==> src/rtl/port_io_pkg.sv <==
// -----------------------------------------------------------------------------
// port_io_pkg
// Shared definitions for the port I/O sequencer: operation encodings, slot
// numbering of the free-running bus schedule and the in-flight FSM states.
// Slot map for N ports: 0 idle, then per port p: 1+3p dir, 2+3p read,
// 3+3p write, and a final slot 3N+1 before wrapping to 0.
// -----------------------------------------------------------------------------
package port_io_pkg;

  typedef enum logic [1:0] {
    OP_DIR   = 2'b00,
    OP_READ  = 2'b01,
    OP_WRITE = 2'b10,
    OP_ILL   = 2'b11
  } op_e;

  typedef enum logic [1:0] {
    ST_IDLE   = 2'b00,  // nothing in flight, arbitration open
    ST_WAIT   = 2'b01,  // captured, waiting for the target slot to come round
    ST_SLOT   = 2'b10,  // target slot is on the bus this cycle
    ST_SAMPLE = 2'b11   // read only: slot after the read slot, bus_in sampled at its end
  } state_e;

  localparam int SLOT_W         = 4;
  localparam int SLOT_IDLE      = 0;
  localparam int SLOT_OFS_DIR   = 1;
  localparam int SLOT_OFS_READ  = 2;
  localparam int SLOT_OFS_WRITE = 3;

  // Index of the final slot before the counter wraps to idle.
  function automatic logic [SLOT_W-1:0] slot_last(input int num_ports);
    return SLOT_W'(3 * num_ports + 1);
  endfunction

  // Slot in which an operation on a given port is served.
  function automatic logic [SLOT_W-1:0] target_slot(input op_e op, input logic [1:0] port);
    int ofs;
    case (op)
      OP_DIR:   ofs = SLOT_OFS_DIR;
      OP_READ:  ofs = SLOT_OFS_READ;
      OP_WRITE: ofs = SLOT_OFS_WRITE;
      default:  ofs = SLOT_IDLE;
    endcase
    return SLOT_W'(3 * int'(port) + ofs);
  endfunction

endpackage

==> src/rtl/port_io_arb.sv <==
// -----------------------------------------------------------------------------
// port_io_arb
// Request arbiter for the port I/O sequencer.
//   PORT_IO_SEQ_RR_EN defined   : round-robin, pointer moves to one past the
//                                 requester granted when adv is high.
//   PORT_IO_SEQ_RR_EN undefined : fixed priority, lowest index wins, no state.
// Ports: clk, rst_n, adv (round-robin build only) - clock, async active-low
//        reset, grant-taken strobe; req - request vector; grant - one-hot grant.
// -----------------------------------------------------------------------------
module port_io_arb #(
  parameter int NUM_REQ = 2
) (
`ifdef PORT_IO_SEQ_RR_EN
  input  logic               clk,
  input  logic               rst_n,
  input  logic               adv,
`endif
  input  logic [NUM_REQ-1:0] req,
  output logic [NUM_REQ-1:0] grant
);

`ifdef PORT_IO_SEQ_RR_EN
  logic [1:0] ptr_r;
  logic [1:0] ptr_nxt_s;
  logic       found_s;

  // Round-robin pick: first pass from the pointer upwards, second pass wraps.
  always_comb begin
    grant     = '0;
    ptr_nxt_s = ptr_r;
    found_s   = 1'b0;
    for (int j = 0; j < NUM_REQ; j++) begin
      if (!found_s && req[j] && (j >= int'(ptr_r))) begin
        grant[j]  = 1'b1;
        ptr_nxt_s = 2'((j + 1) % NUM_REQ);
        found_s   = 1'b1;
      end else begin
        found_s = found_s;
      end
    end
    for (int j = 0; j < NUM_REQ; j++) begin
      if (!found_s && req[j]) begin
        grant[j]  = 1'b1;
        ptr_nxt_s = 2'((j + 1) % NUM_REQ);
        found_s   = 1'b1;
      end else begin
        found_s = found_s;
      end
    end
  end

  // Pointer only moves when the sequencer actually takes the grant.
  always_ff @(posedge clk or negedge rst_n) begin
    if (!rst_n) begin
      ptr_r <= 2'd0;
    end else if (adv) begin
      ptr_r <= ptr_nxt_s;
    end else begin
      ptr_r <= ptr_r;
    end
  end
`else
  logic found_s;

  // Fixed priority: lowest asserted index wins.
  always_comb begin
    grant   = '0;
    found_s = 1'b0;
    for (int j = 0; j < NUM_REQ; j++) begin
      if (!found_s && req[j]) begin
        grant[j] = 1'b1;
        found_s  = 1'b1;
      end else begin
        found_s = found_s;
      end
    end
  end
`endif

endmodule

==> src/rtl/port_io_sequencer.sv <==
// -----------------------------------------------------------------------------
// port_io_sequencer
// Serialises requester operations (set-direction, read, write) onto a shared
// 8-bit port bus driven by a free-running slot schedule. One operation is in
// flight at a time; direction and output values live in per-port shadows that
// are replayed on the bus in every dir/write slot.
// Build option: PORT_IO_SEQ_RR_EN selects round-robin arbitration (default is
// fixed priority, lowest requester index first).
// Ports:
//   clk, rst_n          clock, asynchronous active-low reset
//   req_valid/op/port/wdata  per-requester request, held until req_ready
//   req_ready, req_err  one-cycle completion pulse / error qualifier
//   req_rdata           read result, loaded on read completion
//   bus_out, bus_oe     shared bus drive value and enable
//   bus_in              shared bus sampled value
// -----------------------------------------------------------------------------
module port_io_sequencer
  import port_io_pkg::*;
#(
  parameter int NUM_REQ   = 2,
  parameter int NUM_PORTS = 3
) (
  input  logic                 clk,
  input  logic                 rst_n,
  input  logic [NUM_REQ-1:0]   req_valid,
  input  logic [2*NUM_REQ-1:0] req_op,
  input  logic [2*NUM_REQ-1:0] req_port,
  input  logic [8*NUM_REQ-1:0] req_wdata,
  output logic [NUM_REQ-1:0]   req_ready,
  output logic [NUM_REQ-1:0]   req_err,
  output logic [7:0]           req_rdata,
  output logic [7:0]           bus_out,
  output logic                 bus_oe,
  input  logic [7:0]           bus_in
);

  localparam logic [SLOT_W-1:0] LAST = slot_last(NUM_PORTS);

  logic [SLOT_W-1:0]  slot_r, slot_nxt_s, target_s;
  state_e             state_r;
  op_e                op_r;
  logic [1:0]         port_r;
  logic [7:0]         wdata_r;
  logic [NUM_REQ-1:0] id_r;
  logic               err_r;
  logic [7:0]         shadow_dir_r [NUM_PORTS];
  logic [7:0]         shadow_out_r [NUM_PORTS];
  logic [7:0]         dir_nxt_s    [NUM_PORTS];
  logic [7:0]         out_nxt_s    [NUM_PORTS];
  logic [NUM_REQ-1:0] grant_s, req_ready_r, req_err_r;
  logic [7:0]         req_rdata_r, bus_out_r, bus_out_nxt_s;
  logic               bus_oe_r, bus_oe_nxt_s, grant_en_s, hit_s, sel_err_s;
  logic [1:0]         sel_op_s, sel_port_s;
  logic [7:0]         sel_wdata_s;

  assign req_ready = req_ready_r;
  assign req_err   = req_err_r;
  assign req_rdata = req_rdata_r;
  assign bus_out   = bus_out_r;
  assign bus_oe    = bus_oe_r;

  assign grant_en_s = (state_r == ST_IDLE) && (req_valid != '0);
  assign slot_nxt_s = (slot_r == LAST) ? '0 : slot_r + 1'b1;
  assign target_s   = target_slot(op_r, port_r);
  // Looking at the next slot means a capture landing in the target slot
  // itself cannot hit, so it naturally waits a full period.
  assign hit_s      = (state_r == ST_WAIT) && !err_r && (slot_nxt_s == target_s);

  port_io_arb #(.NUM_REQ(NUM_REQ)) u_arb (
`ifdef PORT_IO_SEQ_RR_EN
    .clk   (clk),
    .rst_n (rst_n),
    .adv   (grant_en_s),
`endif
    .req   (req_valid),
    .grant (grant_s)
  );

  // Mux the granted requester's fields (grant is one-hot, so AND-OR suffices).
  always_comb begin
    sel_op_s    = 2'b00;
    sel_port_s  = 2'b00;
    sel_wdata_s = 8'h00;
    for (int r = 0; r < NUM_REQ; r++) begin
      sel_op_s    = sel_op_s    | (req_op[2*r +: 2]    & {2{grant_s[r]}});
      sel_port_s  = sel_port_s  | (req_port[2*r +: 2]  & {2{grant_s[r]}});
      sel_wdata_s = sel_wdata_s | (req_wdata[8*r +: 8] & {8{grant_s[r]}});
    end
    sel_err_s = (sel_op_s == OP_ILL) || (int'(sel_port_s) >= NUM_PORTS);
  end

  // Shadow next-state: update lands exactly as the target slot starts.
  always_comb begin
    for (int p = 0; p < NUM_PORTS; p++) begin
      dir_nxt_s[p] = (hit_s && (op_r == OP_DIR) && (int'(port_r) == p))
                   ? wdata_r : shadow_dir_r[p];
      out_nxt_s[p] = (hit_s && (op_r == OP_WRITE) && (int'(port_r) == p))
                   ? wdata_r : shadow_out_r[p];
    end
  end

  // Bus drive next-state, decoded from the upcoming slot so the registered
  // bus outputs line up with slot_r.
  always_comb begin
    bus_oe_nxt_s  = 1'b0;
    bus_out_nxt_s = 8'h00;
    for (int p = 0; p < NUM_PORTS; p++) begin
      if (slot_nxt_s == SLOT_W'(3 * p + SLOT_OFS_DIR)) begin
        bus_oe_nxt_s  = 1'b1;
        bus_out_nxt_s = dir_nxt_s[p];
      end else if (slot_nxt_s == SLOT_W'(3 * p + SLOT_OFS_WRITE)) begin
        bus_oe_nxt_s  = 1'b1;
        bus_out_nxt_s = out_nxt_s[p];
      end else begin
        bus_oe_nxt_s = bus_oe_nxt_s;
      end
    end
  end

  // Free-running slot counter and registered bus drive.
  always_ff @(posedge clk or negedge rst_n) begin
    if (!rst_n) begin
      slot_r    <= '0;
      bus_oe_r  <= 1'b0;
      bus_out_r <= 8'h00;
    end else begin
      slot_r    <= slot_nxt_s;
      bus_oe_r  <= bus_oe_nxt_s;
      bus_out_r <= bus_out_nxt_s;
    end
  end

  // Per-port direction and output shadows.
  always_ff @(posedge clk or negedge rst_n) begin
    if (!rst_n) begin
      for (int p = 0; p < NUM_PORTS; p++) begin
        shadow_dir_r[p] <= 8'h00;
        shadow_out_r[p] <= 8'h00;
      end
    end else begin
      for (int p = 0; p < NUM_PORTS; p++) begin
        shadow_dir_r[p] <= dir_nxt_s[p];
        shadow_out_r[p] <= out_nxt_s[p];
      end
    end
  end

  // In-flight operation FSM with registered completion outputs.
  always_ff @(posedge clk or negedge rst_n) begin
    if (!rst_n) begin
      state_r     <= ST_IDLE;
      op_r        <= OP_DIR;
      port_r      <= 2'b00;
      wdata_r     <= 8'h00;
      id_r        <= '0;
      err_r       <= 1'b0;
      req_ready_r <= '0;
      req_err_r   <= '0;
      req_rdata_r <= 8'h00;
    end else begin
      req_ready_r <= '0;
      req_err_r   <= '0;
      case (state_r)
        ST_IDLE: begin
          if (grant_en_s) begin
            op_r    <= op_e'(sel_op_s);
            port_r  <= sel_port_s;
            wdata_r <= sel_wdata_s;
            id_r    <= grant_s;
            err_r   <= sel_err_s;
            state_r <= ST_WAIT;
          end else begin
            state_r <= ST_IDLE;
          end
        end
        ST_WAIT: begin
          if (err_r) begin
            req_ready_r <= id_r;
            req_err_r   <= id_r;
            state_r     <= ST_IDLE;
          end else if (hit_s) begin
            state_r <= ST_SLOT;
          end else begin
            state_r <= ST_WAIT;
          end
        end
        ST_SLOT: begin
          if (op_r == OP_READ) begin
            state_r <= ST_SAMPLE;
          end else begin
            req_ready_r <= id_r;
            state_r     <= ST_IDLE;
          end
        end
        ST_SAMPLE: begin
          req_rdata_r <= bus_in;
          req_ready_r <= id_r;
          state_r     <= ST_IDLE;
        end
        default: begin
          state_r <= ST_IDLE;
        end
      endcase
    end
  end

endmodule

==> config.mk <==
export PLATFORM = asap7
export DESIGN_NAME = port_io_sequencer
export DESIGN_NICKNAME = d
export VERILOG_FILES = /design/src/rtl/port_io_pkg.sv /design/src/rtl/port_io_arb.sv /design/src/rtl/port_io_sequencer.sv
export SDC_FILE = /design/constraint.sdc
export NUM_CORES = 1
export LEC_CHECK = 0
export BUFFER_PORTS_ARGS = -buffer_cell BUFx4_ASAP7_75t_R
export CAP_MARGIN = 20
export CORE_MARGIN = 1
export CORE_UTILIZATION = 54
export CORNER = TC
export DETAILED_ROUTE_END_ITERATION = 8
export PLACE_DENSITY = 0.79
export SETUP_SLACK_MARGIN = 40.0
export SYNTH_ARGS = -nofsm -noshare
export SYNTH_HDL_FRONTEND = slang
export SYNTH_SLANG_ARGS = --single-unit
==> constraint.sdc <==
# times in ps, capacitances in fF
create_clock -name clk -period 470 [get_ports clk]
set_input_delay 94 -clock clk [delete_from_list [all_inputs] [get_ports clk]]
set_output_delay 94 -clock clk [all_outputs]
set_load 2 [all_outputs]
==> qor.yml, run 1 <==
outcome: "completed"
start_util_pct: 55.5
required_ps: 518
yosys.cell_types.count: 33
period_minus_slack_ps: 441
clk_pin_slew_ps: 26
synth_compound_area_share_pct: 25.2
num_antenna_cells: 0
utilization_pct: 67.6
finalPower_mw: 0.948
overflow: 0
dpl.hpwl_mm: 1.07
p_leak_nw: 62.0
drt_first_pass_iters: 4
die_x_um: 13.3
rows: 41
irDropWorstVdd_mv: 5.18
synth_xor_area_share_pct: 1.90
drv_slew: 0
arrival_ps: 489
maxCapViolCount: 0
cts.sinks: 90
max_freq_mhz: 2270
cp_max_fo: 5
final_cells: 698
powerDensity_mw_per_mm2: 11300
port_buffers: 56
dp.cells: 673
start_kind: "register"
die_h_um: 13.3
critPathKind: "register to register"
ios: 57
htreeDepth: 3
area_delta_synth_final_pct: 21.7
antenna_left: 0
syn_area_sq_um: 69.0
fin_nets: 648
worst_slew_pin_slew_ps: 249
grt_pass1_wl_mm: 2.31
synth_comb_area_leader: "compound AO/OA/AOI/OAI gates"
grt_pass1_vias: 4725
yosys.area_share.simple_pct: 15.4
cts_root_buffer: "BUFx4"
r2r_end: "bus_out[0]"
mostFrequentLayoutCells: "DFFASRHQNx1, TIEHIx1, INVx1"
hold_ws_ps: 51.6
syn-instance-count: 453
grt_max_degree: 91
rsz0062_at_grt: "true"
track_usage_pct: 10.2
yosysSeqAreaShare_pct: 49.4
dpl_cell_area_sq_um: 81.1
drtIter0Drc: 201
wire_per_inst_um: 2.08
async_flop_share_pct: 100
synth_adder_area_share_pct: 0.296
via_count: 5005
r2r_setup_slack_ps: 29
setup_violations: 0
synth-seq-cells: 90
drive_above_1_share_pct: 30.7
critPathCaptureType: "register"
reg2reg_depth: 12
vias_per_cell: 7.17
yosys_warnings: 1
core_sq_um: 124
relSlewSlack_pct: 22.3
cts_tree: "built"
finalClockSkew_ps: 5.40
avgSynthCellArea_sq_um: 0.152
finalCritPeriodShare_pct: 93.8
gp_congestion: 0.569
hp-class: "input pin to async pin"
dieArea_sq_um: 177
drc: 0
r2r_start: "op_r[1]"
clk_latency_ps: 67
drt-total-wl_mm: 1.45
hold_violations: 0
final_area_sq_um: 84.0
ctsHoldBuffers: 0
numCtsBuffers: 9
cts_buffer_depth: 2
synth_flop_cell: "DFFASRHQNx1"
-- kinds of logic (layout without fill, tap and decap cells) --
kind of cell             after synthesis  after routing
AO/OA/AOI/OAI                        143            143
AND/OR/NAND/NOR                      112            112
buffers and inverters                 98            172
flip-flops                            90             90
XOR/XNOR                               8              8
adder cells (fa/ha/maj)                1              1
other                                  1             90
-- synthesized netlist by cell type (all sizes together), types with 2 or more instances --
library cell,number,area [sq um]
OR3,6,0.525
XNOR2,5,0.831
AND2,9,0.787
OR5,2,0.233
NOR2,14,1.22
AND5,4,0.642
AO22,13,1.71
DFFASRHQN,90,34.1
NAND2,14,1.22
OR2,3,0.262
AO211,6,1.40
OR4,26,2.65
AOI21,12,1.40
AO21,28,2.45
INV,75,3.32
BUF,23,2.00
OA31,2,0.437
AO221,19,2.77
AND3,28,2.45
XOR2,3,0.481
OA21,46,4.69
AOI211,10,1.75
AND4,6,0.612
OA211,5,0.583
-- worst max-delay path by stage --
stage                       start          to  slack [ps]  cells after the start
final                     op_r[1]  bus_out[0]          29                     12
after floorplan           op_r[1]  bus_out[2]         -21                     12
after CTS                 op_r[1]  bus_out[0]          33                     12
after global routing      op_r[1]  bus_out[3]          16                     12
after detailed placement  op_r[1]  bus_out[0]         -36                     10
after global placement    op_r[1]  bus_out[6]         -26                     10
-- metal layers --
metal / wire [um] / GRT usage, % / vias up
M7: 0 / 0 / -
M6: 0 / 0 / 0
M1: - / - / 1818
M3: 775 / 21.7 / 375
M2: 457 / 21.6 / 2749
M5: 63 / 4.27 / 2
M4: 154 / 2.60 / 61
-- flip-flops by register name, summed over array words and instances (netlist names) --
name	count
req_rdata	8
req_err	2
id_r	2
op_r	2
wdata_r	8
state_r	2
err_r	1
slot_r	4
port_r	2
shadow_dir_r	24
shadow_out_r	24
bus_out	8
req_ready	2
bus_oe	1
-- worst max-delay path: stages (launching register included) --
cell and delay, ps:
DFFASRHQNx1 66, XOR2x2 41, FAx1 42, BUFx3 28, INVx2 9, OR3x1 29, AO22x2 29, AO211x2 27
OR5x1 56, BUFx6f 30, NAND2x1 12, OA21x2 26, AO211x2 28
-- stage by stage --
| stage | setup slack (ps) | setup TNS (ps) |
|---|---|---|
| 2_1_floorplan | -20.7 | -127 |
| 3_3_place_gp | -26.3 | -171 |
| 3_5_place_dp | -35.6 | -243 |
| 4_1_cts | 32.5 | 0 |
| 5_1_grt | 15.6 | 0 |
| 6_report | 29.0 | 0 |
-- layout make-up --
| class | count | area [sq um] |
|---|---|---|
| Fill cell | 621 | 40.3 |
| Sequential cell | 90 | 34.1 |
| Multi-Input combinational cell | 264 | 30.2 |
| Timing Repair Buffer | 81 | 8.35 |
| Tie cell | 90 | 3.94 |
| Inverter | 75 | 3.34 |
| Tap cell | 82 | 2.39 |
| Clock buffer | 13 | 1.41 |
| Clock inverter | 3 | 0.277 |
-- where the power goes --
group	switching, mW	internal (mW)	leakage (nW)
Combinational	0.268	0.242	46.3
Sequential	0.0416	0.264	13.7
Clock	0.0758	0.0562	2.02
Total	0.385	0.562	62.0
-- repair_timing --
action                                  CTS  global route
pin swaps                                 3            10
gates cloned                              1             0
setup buffers                             6             2
endpoints found under the setup margin   49             9
gates resized for setup                   8             1
No activity file was read; power rests on OpenSTA's default activity.
==> run 2: changes to the inputs <==
Settings changed: ABC_CLOCK_PERIOD_IN_PS from default to 470, REMOVE_ABC_BUFFERS from default to 1.
==> run 2 against run 1 <==
Register-to-register slack worse by 7 ps; core utilization is 0.74 points higher; final cell count is 1.4% higher; total power is 2.3% higher; worst setup slack worse by 6.6 ps; critical path depth stayed put; sequential share of layout area is 0.44 points lower; non-clock buffer count is 11 higher; wire length is 7.6% lower; clock skew is 0.99 ps lower; hold slack better by 3.3 ps.
==> qor.yml, run 2 (synthesis results as in run 1) <==
multi_input_area_sq_um: 30.2  # unchanged
antenna_left: 0  # unchanged
path_delay_family: "compound AO/OA/AOI/OAI gates"
required_ps: 518  # about the same
track_usage_pct: 9.47  # -0.73 points
drc: 0  # unchanged
core_sq_um: 124  # unchanged
finalCritPeriodShare_pct: 95.2  # +1.4 points
drt-m2-wl_um: 507  # +11%
rows: 41  # unchanged
maxCapViolCount: 0  # unchanged
cp_max_fo: 8  # +3
area_delta_synth_final_pct: 23.0
hold_violations: 0  # unchanged
clk_latency_ps: 65  # -2 ps
irDropWorstVdd_mv: 7.15  # +38%
cts.sinks: 90  # unchanged
hold_ws_ps: 54.9  # +3.27 ps
grt_max_degree: 91  # unchanged
final_area_sq_um: 84.9  # +1.1%
cts_tree: "built"
max_freq_mhz: 2230  # -1.5%
ios: 57  # unchanged
drv_slew: 0  # unchanged
start_kind: "register"
critPathKind: "register to register"
overflow: 0  # unchanged
r2r_start: "op_r[0]"
finalClockSkew_ps: 4.41  # -0.989 ps
r2r_setup_slack_ps: 22  # -7 ps
setup_violations: 0  # unchanged
whs_endpoint: "req_rdata[4]"
htreeDepth: 3  # unchanged
min-delay-start: "bus_in[4]"
arrival_ps: 496  # +6 ps
die_x_um: 13.3  # unchanged
clk_pin_slew_ps: 27  # about the same
cpMostUsedCell: "BUFx6f"
ctsHoldBuffers: 0  # unchanged
reg.largest.list: "shadow_dir_r (24), shadow_out_r (24)"
dpl_cell_area_sq_um: 80.5  # -0.72%
path_buf_inv: 3  # unchanged
wire_per_inst_um: 1.89  # -8.9%
powerDensity_mw_per_mm2: 11400  # +1.2%
vias_per_cell: 6.96  # -3.0%
port_buffers: 56  # unchanged
start_util_pct: 55.5  # unchanged
critPathCaptureType: "register"
drt_first_pass_iters: 5  # +1
wl_m4_um: 139  # -9.7%
p_leak_nw: 63.8  # +2.8%
crit_chain: "XOR2x2, FAx1, BUFx3, BUFx6f, AO21x1, AO22x2, AOI211x1, BUFx6f, AND5x2, OA21x2, AO221x1, AO211x2"
outcome: "completed"
dieArea_sq_um: 177  # unchanged
hp-class: "input pin to register"
gp_congestion: 0.569  # about the same
r2r_end: "bus_out[6]"
cts_buffer_depth: 2  # unchanged
rsz0062_at_grt: "true"
mostFrequentLayoutCells: "DFFASRHQNx1, TIEHIx1, INVx1"
slowest_delay_ps: 67  # +2 ps
via_count: 4926  # -1.6%
crit_path_top_delay_cell: "DFFASRHQNx1"
die_h_um: 13.3  # unchanged
grt_pass1_vias: 4458  # -5.7%
drive_above_1_share_pct: 31.5  # +0.79 points
period_minus_slack_ps: 448  # +6.63 ps
grt_pass1_wl_mm: 2.20  # -4.8%
relSlewSlack_pct: 30.3  # +8.0 points
drtIter0Drc: 229  # +14%
fin_nets: 659  # +1.7%
numCtsBuffers: 9  # unchanged
wl_m3_um: 652  # -16%
drt-total-wl_mm: 1.34  # -7.6%
whs_path_depth: 2
dpl.hpwl_um: 986  # -8.1%
num_antenna_cells: 0  # unchanged
ff_latch_area_sq_um: 34.1  # unchanged
cts_root_buffer: "BUFx4"
fillers: 593  # -4.5%
worst_slew_pin_slew_ps: 223  # -25.5 ps
utilization_pct: 68.3  # +0.74 points
reg2reg_depth: 12  # unchanged
## run 2: per-layer routing
| layer | share of wire, % | vias up | global-route usage (%) |
|---|---|---|---|
| M7 | 0 | - | 0 |
| M6 | 0 | 0 | 0 |
| M5 | 3.1 | 0 | 3.36 |
| M4 | 10 | 35 | 2.22 |
| M3 | 49 | 343 | 18.1 |
| M2 | 38 | 2708 | 23.2 |
| M1 | - | 1840 | - |
## run 2: worst max path at each step
stage	from	endpoint	slack, ps	depth (start not counted)
global route	op_r[1]	bus_out[6]	13	12
floorplan	port_r[1]	bus_out[6]	-158	10
finish	op_r[0]	bus_out[6]	22	12
CTS	op_r[0]	bus_out[6]	21	14
global placement	op_r[0]	bus_out[6]	-17	10
detailed placement	op_r[0]	bus_out[6]	-28	10
## run 2: area by class of cell
cell class                      count  area share (%)
Multi-Input combinational cell    264            35.5
Tap cell                           82            2.81
Clock buffer                       12            1.65
Inverter                           75            3.93
Timing Repair Buffer               92            11.0
Tie cell                           90            4.63
Sequential cell                    90            40.2
Clock inverter                      3           0.309
## run 2: stage by stage
| step | total power [mW] | setup TNS (ps) | instances | setup slack (ps) |
|---|---|---|---|---|
| after floorplan | 0.648 | -4345 | 519 | -158 |
| after global placement | 0.762 | -114 | 674 | -17.0 |
| after detailed placement | 0.770 | -182 | 674 | -28.2 |
| after CTS | 0.952 | 0 | 701 | 21.0 |
| after global routing | 1.00 | 0 | 708 | 12.9 |
| final | 0.970 | 0 | 708 | 22.4 |
## run 2: worst reg2reg max path, delay by kind of cell, from the launching register on
kind                     cells  stage delay (ps)
adder cells (fa/ha/maj)      1               48
buffers and inverters        3               70
flip-flops                   1               67
AND/OR/NAND/NOR              1               49
AO/OA/AOI/OAI                6              163
XOR/XNOR                     1               33
## run 2: what timing repair did
| action | in CTS | in global routing |
|---|---|---|
| resized for setup | 10 | 11 |
| pin swaps | 12 | 11 |
| endpoints found under the setup margin | 35 | 11 |
| setup buffers | 12 | 7 |
| cloned | 0 | 0 |
## run 2: power breakdown
group	switching [mW]	internal (mW)	leakage, nW
combinational	0.271	0.261	48.0
clock	0.0754	0.0576	2.06
sequential	0.0412	0.264	13.7
